<file path="config.mk">
export PLATFORM = asap7
export DESIGN_NAME = ids_pattern_ctrl_flat
export DESIGN_NICKNAME = d
export VERILOG_FILES = /design/src/rtl/ids_pkg.sv /design/src/rtl/ids_pattern_ctrl_if.sv /design/src/rtl/ids_sat_counter.sv /design/src/rtl/ids_pattern_ctrl.sv /design/src/flat_wrapper.sv
export SDC_FILE = /design/constraint.sdc
export NUM_CORES = 1
export LEC_CHECK = 0
export ABC_CLOCK_PERIOD_IN_PS = 1200
export BUFFER_PORTS_ARGS = -buffer_cell BUFx2_ASAP7_75t_R
export CAP_MARGIN = 15
export CORE_MARGIN = 2
export CORE_UTILIZATION = 40
export CORNER = WC
export CTS_CLUSTER_SIZE = 20
export DETAILED_ROUTE_END_ITERATION = 16
export GPL_ROUTABILITY_DRIVEN = 0
export GPL_TIMING_DRIVEN = 0
export PLACE_DENSITY = 0.6
export SLEW_MARGIN = 30
export SYNTH_ARGS = -nofsm -noshare
export SYNTH_HDL_FRONTEND = slang
export SYNTH_SLANG_ARGS = --single-unit
</file>
<file path="constraint.sdc">
# times in ps, capacitances in fF
create_clock -name clk -period 1200 [get_ports clk]
set_clock_uncertainty 5 [all_clocks]
set_input_delay 300 -clock clk [delete_from_list [all_inputs] [get_ports clk]]
set_output_delay 300 -clock clk [all_outputs]
set_load 1 [all_outputs]
</file>
<file path="src/rtl/ids_pkg.sv">
// Shared definitions for the IDS pattern control block: FSM encoding and sw_cmd bit map.
// Latency: n/a (declarations only).
// Backpressure: n/a.
package ids_pkg;

    // FSM state encoding
    localparam logic [2:0] ST_IDLE     = 3'd0;
    localparam logic [2:0] ST_WAIT_EOP = 3'd1;
    localparam logic [2:0] ST_HOLD     = 3'd2;
    localparam logic [2:0] ST_LOAD     = 3'd3;
    localparam logic [2:0] ST_DONE     = 3'd4;

    typedef enum logic [2:0] {
        S_IDLE     = ST_IDLE,
        S_WAIT_EOP = ST_WAIT_EOP,
        S_HOLD     = ST_HOLD,
        S_LOAD     = ST_LOAD,
        S_DONE     = ST_DONE
    } state_t;

    // sw_cmd bit indices
    localparam int CMD_CLR  = 0;  // clear counters (level)
    localparam int CMD_LOAD = 1;  // load request (rising edge)
    localparam int CMD_MEN  = 2;  // count matches enable (level)

endpackage

</file>
<file path="src/rtl/ids_pattern_ctrl_if.sv">
// Bundle between register block / datapath (master) and the pattern control block (slave).
// Latency: n/a (wires only).
// Backpressure: hold is the only throttle; the datapath gates its FIFO read with !hold.
interface ids_pattern_ctrl_if #(
    parameter int DATA_WIDTH = 64,
    parameter int CNT_WIDTH  = 32
);
    logic [31:0]           sw_pattern_high;
    logic [31:0]           sw_pattern_low;
    logic [31:0]           sw_cmd;
    logic                  pkt_sop;
    logic                  pkt_eop;
    logic                  match_in;
    logic                  hold;
    logic [DATA_WIDTH-1:0] pattern_out;
    logic                  matcher_rst;
    logic                  load_busy;
    logic                  load_done;
    logic [CNT_WIDTH-1:0]  pkt_count;
    logic [CNT_WIDTH-1:0]  match_count;

    modport master (
        output sw_pattern_high, sw_pattern_low, sw_cmd, pkt_sop, pkt_eop, match_in,
        input  hold, pattern_out, matcher_rst, load_busy, load_done, pkt_count, match_count
    );

    modport slave (
        input  sw_pattern_high, sw_pattern_low, sw_cmd, pkt_sop, pkt_eop, match_in,
        output hold, pattern_out, matcher_rst, load_busy, load_done, pkt_count, match_count
    );
endinterface

</file>
<file path="src/rtl/ids_sat_counter.sv">
// Saturating up-counter with synchronous clear; clear beats a same-cycle increment.
// Latency: increment visible one cycle after inc_i.
// Backpressure: none; stops at all-ones instead of wrapping.
module ids_sat_counter #(
    parameter int WIDTH = 32
) (
    input  logic             clk,
    input  logic             reset,
    input  logic             inc_i,
    input  logic             clr_i,
    output logic [WIDTH-1:0] count_o
);

    logic [WIDTH-1:0] cnt_q;
    logic [WIDTH-1:0] cnt_d;

    // Next count: clear wins, otherwise increment unless already saturated
    always_comb begin
        cnt_d = cnt_q;
        if (clr_i) begin
            cnt_d = '0;
        end else if (inc_i && (cnt_q != {WIDTH{1'b1}})) begin
            cnt_d = cnt_q + WIDTH'(1);
        end
    end

    // Count register
    always_ff @(posedge clk or negedge reset) begin
        if (!reset) begin
            cnt_q <= '0;
        end else begin
            cnt_q <= cnt_d;
        end
    end

    assign count_o = cnt_q;

endmodule

</file>
<file path="src/rtl/ids_pattern_ctrl.sv">
// Stages the software match pattern and commits it to the matcher only between packets; keeps pkt/match counters.
// Latency: idle commit takes 3 cycles after the request edge (hold, matcher reset, new pattern + done).
// Backpressure: asserts hold (registered) for at most 3 cycles per commit to pause the input FIFO read side.
module ids_pattern_ctrl
    import ids_pkg::*;
#(
    parameter int DATA_WIDTH = 64,
    parameter int CNT_WIDTH  = 32
) (
    input  logic                clk,
    input  logic                reset,
    ids_pattern_ctrl_if.slave   bus
);

    logic                  cmd_load_q;
    logic                  load_req;
    logic [DATA_WIDTH-1:0] stage_q;
    logic [DATA_WIDTH-1:0] pattern_q;
    logic                  in_pkt_q;
    logic                  pending_q;
    state_t                state_q;
    logic                  hold_q;
    logic                  matcher_rst_q;
    logic                  load_done_q;
    logic                  match_inc;
    logic [CNT_WIDTH-1:0]  pkt_count;
    logic [CNT_WIDTH-1:0]  match_count;
    logic                  unused_cmd_bits;

    assign load_req        = bus.sw_cmd[CMD_LOAD] & ~cmd_load_q;
    assign unused_cmd_bits = ^bus.sw_cmd[31:3];

    // Request edge history and pattern staging (the request cycle's register values are captured)
    always_ff @(posedge clk or negedge reset) begin
        if (!reset) begin
            cmd_load_q <= 1'b0;
            stage_q    <= '0;
        end else begin
            cmd_load_q <= bus.sw_cmd[CMD_LOAD];
            if (load_req) begin
                stage_q <= {bus.sw_pattern_high, bus.sw_pattern_low};
            end
        end
    end

    // Packet-in-flight tracking; a single-word packet (sop with eop) leaves it clear
    always_ff @(posedge clk or negedge reset) begin
        if (!reset) begin
            in_pkt_q <= 1'b0;
        end else if (bus.pkt_eop) begin
            in_pkt_q <= 1'b0;
        end else if (bus.pkt_sop) begin
            in_pkt_q <= 1'b1;
        end
    end

    // Commit FSM with registered hold / matcher reset / done / pattern outputs
    always_ff @(posedge clk or negedge reset) begin
        if (!reset) begin
            state_q       <= S_IDLE;
            hold_q        <= 1'b0;
            matcher_rst_q <= 1'b0;
            load_done_q   <= 1'b0;
            pattern_q     <= '0;
            pending_q     <= 1'b0;
        end else begin
            matcher_rst_q <= 1'b0;
            load_done_q   <= 1'b0;
            // A request arriving mid-load restages and queues one more commit;
            // DONE consumes a same-cycle request directly instead.
            if (load_req && (state_q != S_IDLE) && (state_q != S_DONE)) begin
                pending_q <= 1'b1;
            end
            case (state_q)
                S_IDLE: begin
                    if (load_req) begin
                        if (in_pkt_q || bus.pkt_sop) begin
                            state_q <= S_WAIT_EOP;
                        end else begin
                            state_q <= S_HOLD;
                            hold_q  <= 1'b1;
                        end
                    end
                end
                S_WAIT_EOP: begin
                    if (bus.pkt_eop) begin
                        state_q <= S_HOLD;
                        hold_q  <= 1'b1;
                    end
                end
                S_HOLD: begin
                    // A packet slipped in before hold reached the FIFO: let it finish first
                    if (bus.pkt_sop) begin
                        state_q <= S_WAIT_EOP;
                        hold_q  <= 1'b0;
                    end else begin
                        state_q       <= S_LOAD;
                        matcher_rst_q <= 1'b1;
                    end
                end
                S_LOAD: begin
                    pattern_q   <= stage_q;
                    load_done_q <= 1'b1;
                    state_q     <= S_DONE;
                end
                S_DONE: begin
                    pending_q <= 1'b0;
                    if (pending_q || load_req) begin
                        if (in_pkt_q || bus.pkt_sop) begin
                            state_q <= S_WAIT_EOP;
                            hold_q  <= 1'b0;
                        end else begin
                            state_q <= S_HOLD;
                            hold_q  <= 1'b1;
                        end
                    end else begin
                        state_q <= S_IDLE;
                        hold_q  <= 1'b0;
                    end
                end
                default: begin
                    state_q <= S_IDLE;
                    hold_q  <= 1'b0;
                end
            endcase
        end
    end

    assign match_inc = bus.pkt_eop & bus.match_in & bus.sw_cmd[CMD_MEN];

    ids_sat_counter #(.WIDTH(CNT_WIDTH)) u_pkt_cnt (
        .clk     (clk),
        .reset   (reset),
        .inc_i   (bus.pkt_eop),
        .clr_i   (bus.sw_cmd[CMD_CLR]),
        .count_o (pkt_count)
    );

    ids_sat_counter #(.WIDTH(CNT_WIDTH)) u_match_cnt (
        .clk     (clk),
        .reset   (reset),
        .inc_i   (match_inc),
        .clr_i   (bus.sw_cmd[CMD_CLR]),
        .count_o (match_count)
    );

    assign bus.hold        = hold_q;
    assign bus.pattern_out = pattern_q;
    assign bus.matcher_rst = matcher_rst_q;
    assign bus.load_done   = load_done_q;
    assign bus.load_busy   = (state_q != S_IDLE);
    assign bus.pkt_count   = pkt_count;
    assign bus.match_count = match_count;

endmodule
</file>
<file path="src/flat_wrapper.sv">
// flat-port wrapper written by rule: the top's interface ports become plain ports
module ids_pattern_ctrl_flat import ids_pkg::*;
#(
    parameter int DATA_WIDTH = 64,
    parameter int CNT_WIDTH  = 32
)
  (clk, reset, bus_sw_pattern_high, bus_sw_pattern_low, bus_sw_cmd, bus_pkt_sop, bus_pkt_eop, bus_match_in, bus_hold, bus_pattern_out, bus_matcher_rst, bus_load_busy, bus_load_done, bus_pkt_count, bus_match_count);
  ids_pattern_ctrl_if #(.DATA_WIDTH(DATA_WIDTH), .CNT_WIDTH(CNT_WIDTH)) bus_i ();
  input  logic clk;
  input  logic reset;
  input wire logic [$bits(bus_i.sw_pattern_high)-1:0] bus_sw_pattern_high;
  input wire logic [$bits(bus_i.sw_pattern_low)-1:0] bus_sw_pattern_low;
  input wire logic [$bits(bus_i.sw_cmd)-1:0] bus_sw_cmd;
  input wire logic [$bits(bus_i.pkt_sop)-1:0] bus_pkt_sop;
  input wire logic [$bits(bus_i.pkt_eop)-1:0] bus_pkt_eop;
  input wire logic [$bits(bus_i.match_in)-1:0] bus_match_in;
  output wire logic [$bits(bus_i.hold)-1:0] bus_hold;
  output wire logic [$bits(bus_i.pattern_out)-1:0] bus_pattern_out;
  output wire logic [$bits(bus_i.matcher_rst)-1:0] bus_matcher_rst;
  output wire logic [$bits(bus_i.load_busy)-1:0] bus_load_busy;
  output wire logic [$bits(bus_i.load_done)-1:0] bus_load_done;
  output wire logic [$bits(bus_i.pkt_count)-1:0] bus_pkt_count;
  output wire logic [$bits(bus_i.match_count)-1:0] bus_match_count;
  assign bus_i.sw_pattern_high = bus_sw_pattern_high;
  assign bus_i.sw_pattern_low = bus_sw_pattern_low;
  assign bus_i.sw_cmd = bus_sw_cmd;
  assign bus_i.pkt_sop = bus_pkt_sop;
  assign bus_i.pkt_eop = bus_pkt_eop;
  assign bus_i.match_in = bus_match_in;
  assign bus_hold = bus_i.hold;
  assign bus_pattern_out = bus_i.pattern_out;
  assign bus_matcher_rst = bus_i.matcher_rst;
  assign bus_load_busy = bus_i.load_busy;
  assign bus_load_done = bus_i.load_done;
  assign bus_pkt_count = bus_i.pkt_count;
  assign bus_match_count = bus_i.match_count;
  ids_pattern_ctrl #(.DATA_WIDTH(DATA_WIDTH), .CNT_WIDTH(CNT_WIDTH)) u_core (.clk(clk), .reset(reset), .bus(bus_i));
endmodule
</file>
## Yosys cells after proc, flatten, opt, wreduce, memory -nomap -nowiden

Index checks and enable logic that the tools add are counted.

- Output and inout port bits: 132
- Input port bits: 101
- Flip-flop bits (word level): 201
- Word-level logic and storage cells: 67

- Equality and inequality tests: 11
- Bitwise operators: 5
- Add/sub/neg operators: 2
- Multiplexer cells: 24
- Reduce and logical (&&, ||, !) cells: 14

Operator list:

| kind | number |
|---|---|
| two-way mux 32 bit | 4 |
| adder 32 x 1 -> 32 bit, second input constant | 2 |
| != test 32 bit, second input constant | 2 |
| one-hot mux 3 bit (5 select lines) | 1 |
| two-way mux 1 bit | 13 |
| nonzero test 2 bit | 4 |
| equality test 3 x 2 -> 1 bit, second input constant | 2 |
| two-way mux 2 bit | 3 |
| two-way mux 3 bit | 2 |
| != test 2 bit, second input constant | 3 |
| one-hot mux 1 bit (5 select lines) | 1 |
| AND reduction 5 bit | 1 |
| logical AND 1 bit | 4 |
| bitwise AND 1 bit | 3 |
| equality test 3 x 1 -> 1 bit, second input constant | 1 |
| equality test 3 bit, second input constant | 1 |
| zero test 3 bit | 1 |
| != test 3 bit, second input constant | 1 |
| nonzero test 3 bit | 1 |
| logical OR 1 bit | 2 |
| != test 2 x 1 -> 1 bit, second input constant | 1 |
| NOT 1 bit | 2 |
| AND reduction 2 bit | 1 |

## Longest topological paths before layout

- Depth in word-level cells: 6
- Gate-level depth with buffers: 9

## Cells and area by module

A second synthesis with hierarchy kept.

- Cell total of the unflattened synthesis: 976
- Area, all modules: 145.975 um2

Modules (own cells, without submodules):

| module | cells an instance | area an instance (um2) | sequential area each (um2) | instances |
|---|---|---|---|---|
| ids_pattern_ctrl | 530 | 85.643 | 51.934 | 1 |
| ids_sat_counter | 223 | 30.166 | 12.131 | 2 |

## Least setup slack after synthesis

No wires, ideal clock.

- Kind: in2reg
- Start: input bus_pkt_eop
- End: register u_core.u_pkt_cnt.cnt_q[28] (netlist: u_core.u_pkt_cnt.count_o[28])
- Library setup time: 35.5 ps
- Stages: 5
- Data arrival time: 542.7 ps
- Slack: 616.8 ps
- Required time: 1159.5 ps
- Cells stage by stage: INVx1 > OR4x1 > OR5x1 > NAND2x1 > AND3x1

- Cells in the longest elaborated chain, start to end: 2

RTL lines:

| item | RTL line | source |
|---|---|---|
| from (decl) | flat_wrapper.sv:15 | `input wire logic [$bits(bus_i.pkt_eop)-1:0] bus_pkt_eop;` |
| logical AND 1 bit | ids_sat_counter.sv:22 | `end else if (inc_i && (cnt_q != {WIDTH{1'b1}})) begin` |
| nonzero test 2 bit (no source line) | -- |  |
| to (signal assigned) | ids_sat_counter.sv:32 | `cnt_q <= cnt_d;` |
| to (decl) | ids_sat_counter.sv:14 | `logic [WIDTH-1:0] cnt_q;` |

Every way passes these cells.
A chain may end at the register's enable or synchronous reset.

## Final worst setup path

- Start: register u_core.state_q[0]
- End: output bus_load_busy

- Cells in the longest elaborated chain, start to end: 1

RTL lines:

| item | RTL line | source |
|---|---|---|
| from (decl) | ids_pattern_ctrl.sv:21 | `state_t state_q;` |
| from (signal assigned) | ids_pattern_ctrl.sv:60 | `state_q <= S_IDLE;` |
| from (signal assigned) | ids_pattern_ctrl.sv:78 | `state_q <= S_WAIT_EOP;` |
| from (signal assigned) | ids_pattern_ctrl.sv:80 | `state_q <= S_HOLD;` |
| nonzero test 3 bit | ids_pattern_ctrl.sv:151 | `assign bus.load_busy = (state_q != S_IDLE);` |
| to (decl) | flat_wrapper.sv:20 | `output wire logic [$bits(bus_i.load_busy)-1:0] bus_load_busy;` |

Every way passes these cells.

==> metrics.md <==
| Metric | Value |
|---|---|
| Ys Warns | 1 |
| Skew-Pair Late Insertion Delay | 142 ps |
| Status | completed |
| HP Class | reg -> reg |
| Drt drc | 0 |
| GR Util All Layers | 7.89% |
| Fin Setup TNS | 0 ps |
| Pin slew with the least headroom to its limit | between 100 and 150 ps |
| Library cells used by synthesis | 34 |
| Post-Syn Area | 138 um^2 |
| Logic pwr share | 31.6% |
| Share of post-route cells with drive strength above 1 | 32.5% |
| CP Capture Type | output pin |
| Dpl ws | 518 ps |
| Core footprint | between 300 and 400 um^2 |
| Slew Viols, Final | 0 |
| Setup bufs post-CTS | 0 |
| Syn avg cell area | 0.151 um^2 |
| # setup viols final | 0 |
| First-pass GRT wire length | 5160 um |
| Placed Instances | 1,456 |
| Synth Register Bits | between 200 and 250 |
| FP Rows | 68 |
| Sw Pwr | 139 uW |
| Clk sinks | approximately 200 |
| Final nets | 1,449 |
| Internal power | 322 uW |
| Leakage | 1690 nW |
| Most frequent cells in the layout | 259 x BUFx2, 201 x DFFASRHQNx1, 201 x TIEHIx1 |
| CTS root buf | BUFx4 |
| Final WS setup | 508 ps |
| Rel. slew slack | 64.7% |
| Drt total wl | 3400 um |
| Full die area | roughly 510 um^2 |
| Largest net degree at the start of global routing | 48 |
| Via/cell ratio | about 6.6 |
| Min-delay src | u_core.u_match_cnt.count_o[31]$_DFFE_PN0P_ |
| CTS clock-pin slew for the worst setup and hold paths | 22 ps |
| Hold_buf cts | 0 |
| H-tree lvl count | 1 |
| Post-synthesis sequential area ratio | 55.2% |
| Fmax | ~1.4 GHz |
| Hold WS | 87.4 ps |
| Mapped Cells | 914 |
| Hold Violations, Final | 0 |
| Worst vdd ir | 0.713 mV |
| I/O pins | 233 |
| WP data required | 895 ps |
| Crit share post-route | 57.6% |
| Global route total overflow | 0 |
| Pwr Density | approximately 2700 mW/mm^2 |
| Initial DRT Pass Iterations | 4 |
| Post-CTS sizing | 0 |
| DIE WIDTH | approximately 23 um |
| Vias | roughly 9,900 |
| CTS Buffer Depth | 3 |
| Clock power frac | approximately 28% |
| CTS tree | done |
| Worst r2r src | u_core.u_match_cnt.count_o[2]$_DFFE_PN0P_ |
| Synth-to-Final Area Change | 25.7% |
| Crit path launch | u_core.state_q[0]$_DFFE_PN0P_ |
| Fin crit period | 692 ps |
| Switching power share of the total | around 30% |
| Arrival @ worst endpoint | a little under 400 ps |
| DIE HEIGHT | about 23 um |
| Critical path class | reg -> out |
| Critical Path Start Type | flip-flop |
| Sequential power share | 41.0% |
| N_diodes | 0 |
| CTS buffer count | 26 |
| Worst-path fanout max | 6 |
| DR iter-0 viols | 206 |
| Final ANT Viol Nets | 0 |
| Most common cell after layout, fill and taps aside | BUFx2 |
| Max-Cap Viols | 0 |
| DP Wirelength | 2570 um |
| Vias in the first global route | 8,874 |
| WL per Instance | 2.26 um |
| Input/output buffers | just over 200 |
| Post-Layout Cell Count | 1,502 |
| RSZ-0062 raised after global routing | no |
| Initial Utilization | 40.7% |
==> routing by layer <==
metal,GRT usage [%],routed length [um]
M6,0,0
M3,15.1,1550
M5,2.06,152
M4,3.13,398
M2,18.4,1300
M7,0,0
==> worst max-delay path, cell delays in order (launching register included) <==
cell	delay, ps
DFFASRHQNx1	120
AND2x2	60
NAND2x1	26
BUFx2	40
==> metrics by stage <==
| stage | util, % | total power [mW] | area (um^2) |
|---|---|---|---|
| after detailed placement | 49.2 | 0.340 | 167 |
| after global placement | 48.8 | 0.338 | 165 |
| after CTS | 51.1 | 0.467 | 173 |
| after floorplan | - | 0.286 | 147 |
| after global routing | 51.1 | 0.482 | 173 |
| final | 51.1 | 0.462 | 173 |
==> power by group through the flow <==
stage / Combinational [mW] / Sequential (mW) / Clock [mW]
3_3_place_gp: 0.146 / 0.193 / 0
2_1_floorplan: 0.0952 / 0.191 / 0
5_1_grt: 0.156 / 0.191 / 0.136
3_5_place_dp: 0.148 / 0.192 / 0
4_1_cts: 0.149 / 0.190 / 0.129
6_report: 0.146 / 0.189 / 0.127
==> synth_stat cells <==
| master | count | area (um^2) |
|---|---|---|
| NAND3x1 | 2 | 0.321 |
| OR5x2 | 1 | 0.131 |
| BUFx2 | 43 | 3.13 |
| AND2x2 | 20 | 1.75 |
| AND4x2 | 4 | 0.467 |
| AOI221x1 | 4 | 0.816 |
| OR2x2 | 12 | 1.05 |
| NAND2x1 | 81 | 7.09 |
| AND3x1 | 26 | 2.27 |
| DFFASRHQNx1 | 201 | 76.2 |
| TIEHIx1 | 1 | 0.0437 |
| XNOR2x2 | 13 | 2.08 |
| OR4x2 | 2 | 0.233 |
| OA21x2 | 74 | 7.55 |
| OR2x4 | 1 | 0.117 |
| OA211x2 | 12 | 1.40 |
| OR5x1 | 12 | 1.40 |
| AND2x4 | 1 | 0.146 |
| NOR2x1 | 78 | 6.82 |
| AOI21x1 | 8 | 0.933 |
| BUFx6f | 3 | 0.437 |
| OR3x1 | 27 | 2.36 |
| OAI21x1 | 11 | 1.28 |
| AND5x1 | 2 | 0.233 |
| AOI211x1 | 8 | 1.40 |
| NOR3x1 | 6 | 0.962 |
| BUFx3 | 3 | 0.262 |
| OR4x1 | 27 | 2.76 |
| INVx1 | 145 | 6.34 |
| AND4x1 | 3 | 0.306 |
| AO21x1 | 80 | 7.00 |
| NAND2x2 | 1 | 0.146 |
| OA31x2 | 1 | 0.219 |
| BUFx12f | 1 | 0.262 |
==> final cells by class <==
cell class                      instances  area, um^2
Tap cell                              136        3.97
Clock inverter                          1       0.321
Buffer                                 50        4.10
Timing Repair Buffer                  206        16.3
Tie cell                              201        8.79
Clock buffer                           45        6.12
Inverter                              145        6.34
Multi-Input combinational cell        517        51.2
Fill cell                            1842         166
Sequential cell                       201        76.2
==> path summary, 6_finish.rpt <==
kind | endpoint | slack, ps | cells after the start
max | bus_load_busy | 508 | 3
min | u_core.u_match_cnt.count_o[31]$_DFFE_PN0P_ | 87 | 1
max reg2reg | u_core.u_match_cnt.count_o[20]$_DFFE_PN0P_ | 605 | 8
min reg2reg | u_core.u_match_cnt.count_o[31]$_DFFE_PN0P_ | 87 | 1
max in group asynchronous | u_core.u_match_cnt.count_o[10]$_DFFE_PN0P_ | 765 | 5
min in group asynchronous | u_core.bus.pattern_out[21]$_DFFE_PN0P_ | 152 | 1
==> cell families after synthesis <==
kind of cell	synth area share [%]
AND/OR/NAND/NOR	20.7
flip-flops	55.2
AO/OA/AOI/OAI	14.9
buffers and inverters	7.57
XOR/XNOR	1.51
other	0.0317
==> flip-flops by register name, summed over array words and instances (netlist names) <==
name,count
u_core.in_pkt_q,1
u_core.bus.hold,1
u_core.u_match_cnt.count_o,32
u_core.bus.matcher_rst,1
u_core.pending_q,1
u_core.bus.pattern_out,64
u_core.u_pkt_cnt.count_o,32
u_core.bus.load_done,1
u_core.state_q,3
u_core.stage_q,64
u_core.cmd_load_q,1
Power figures use the tool's default switching activity.
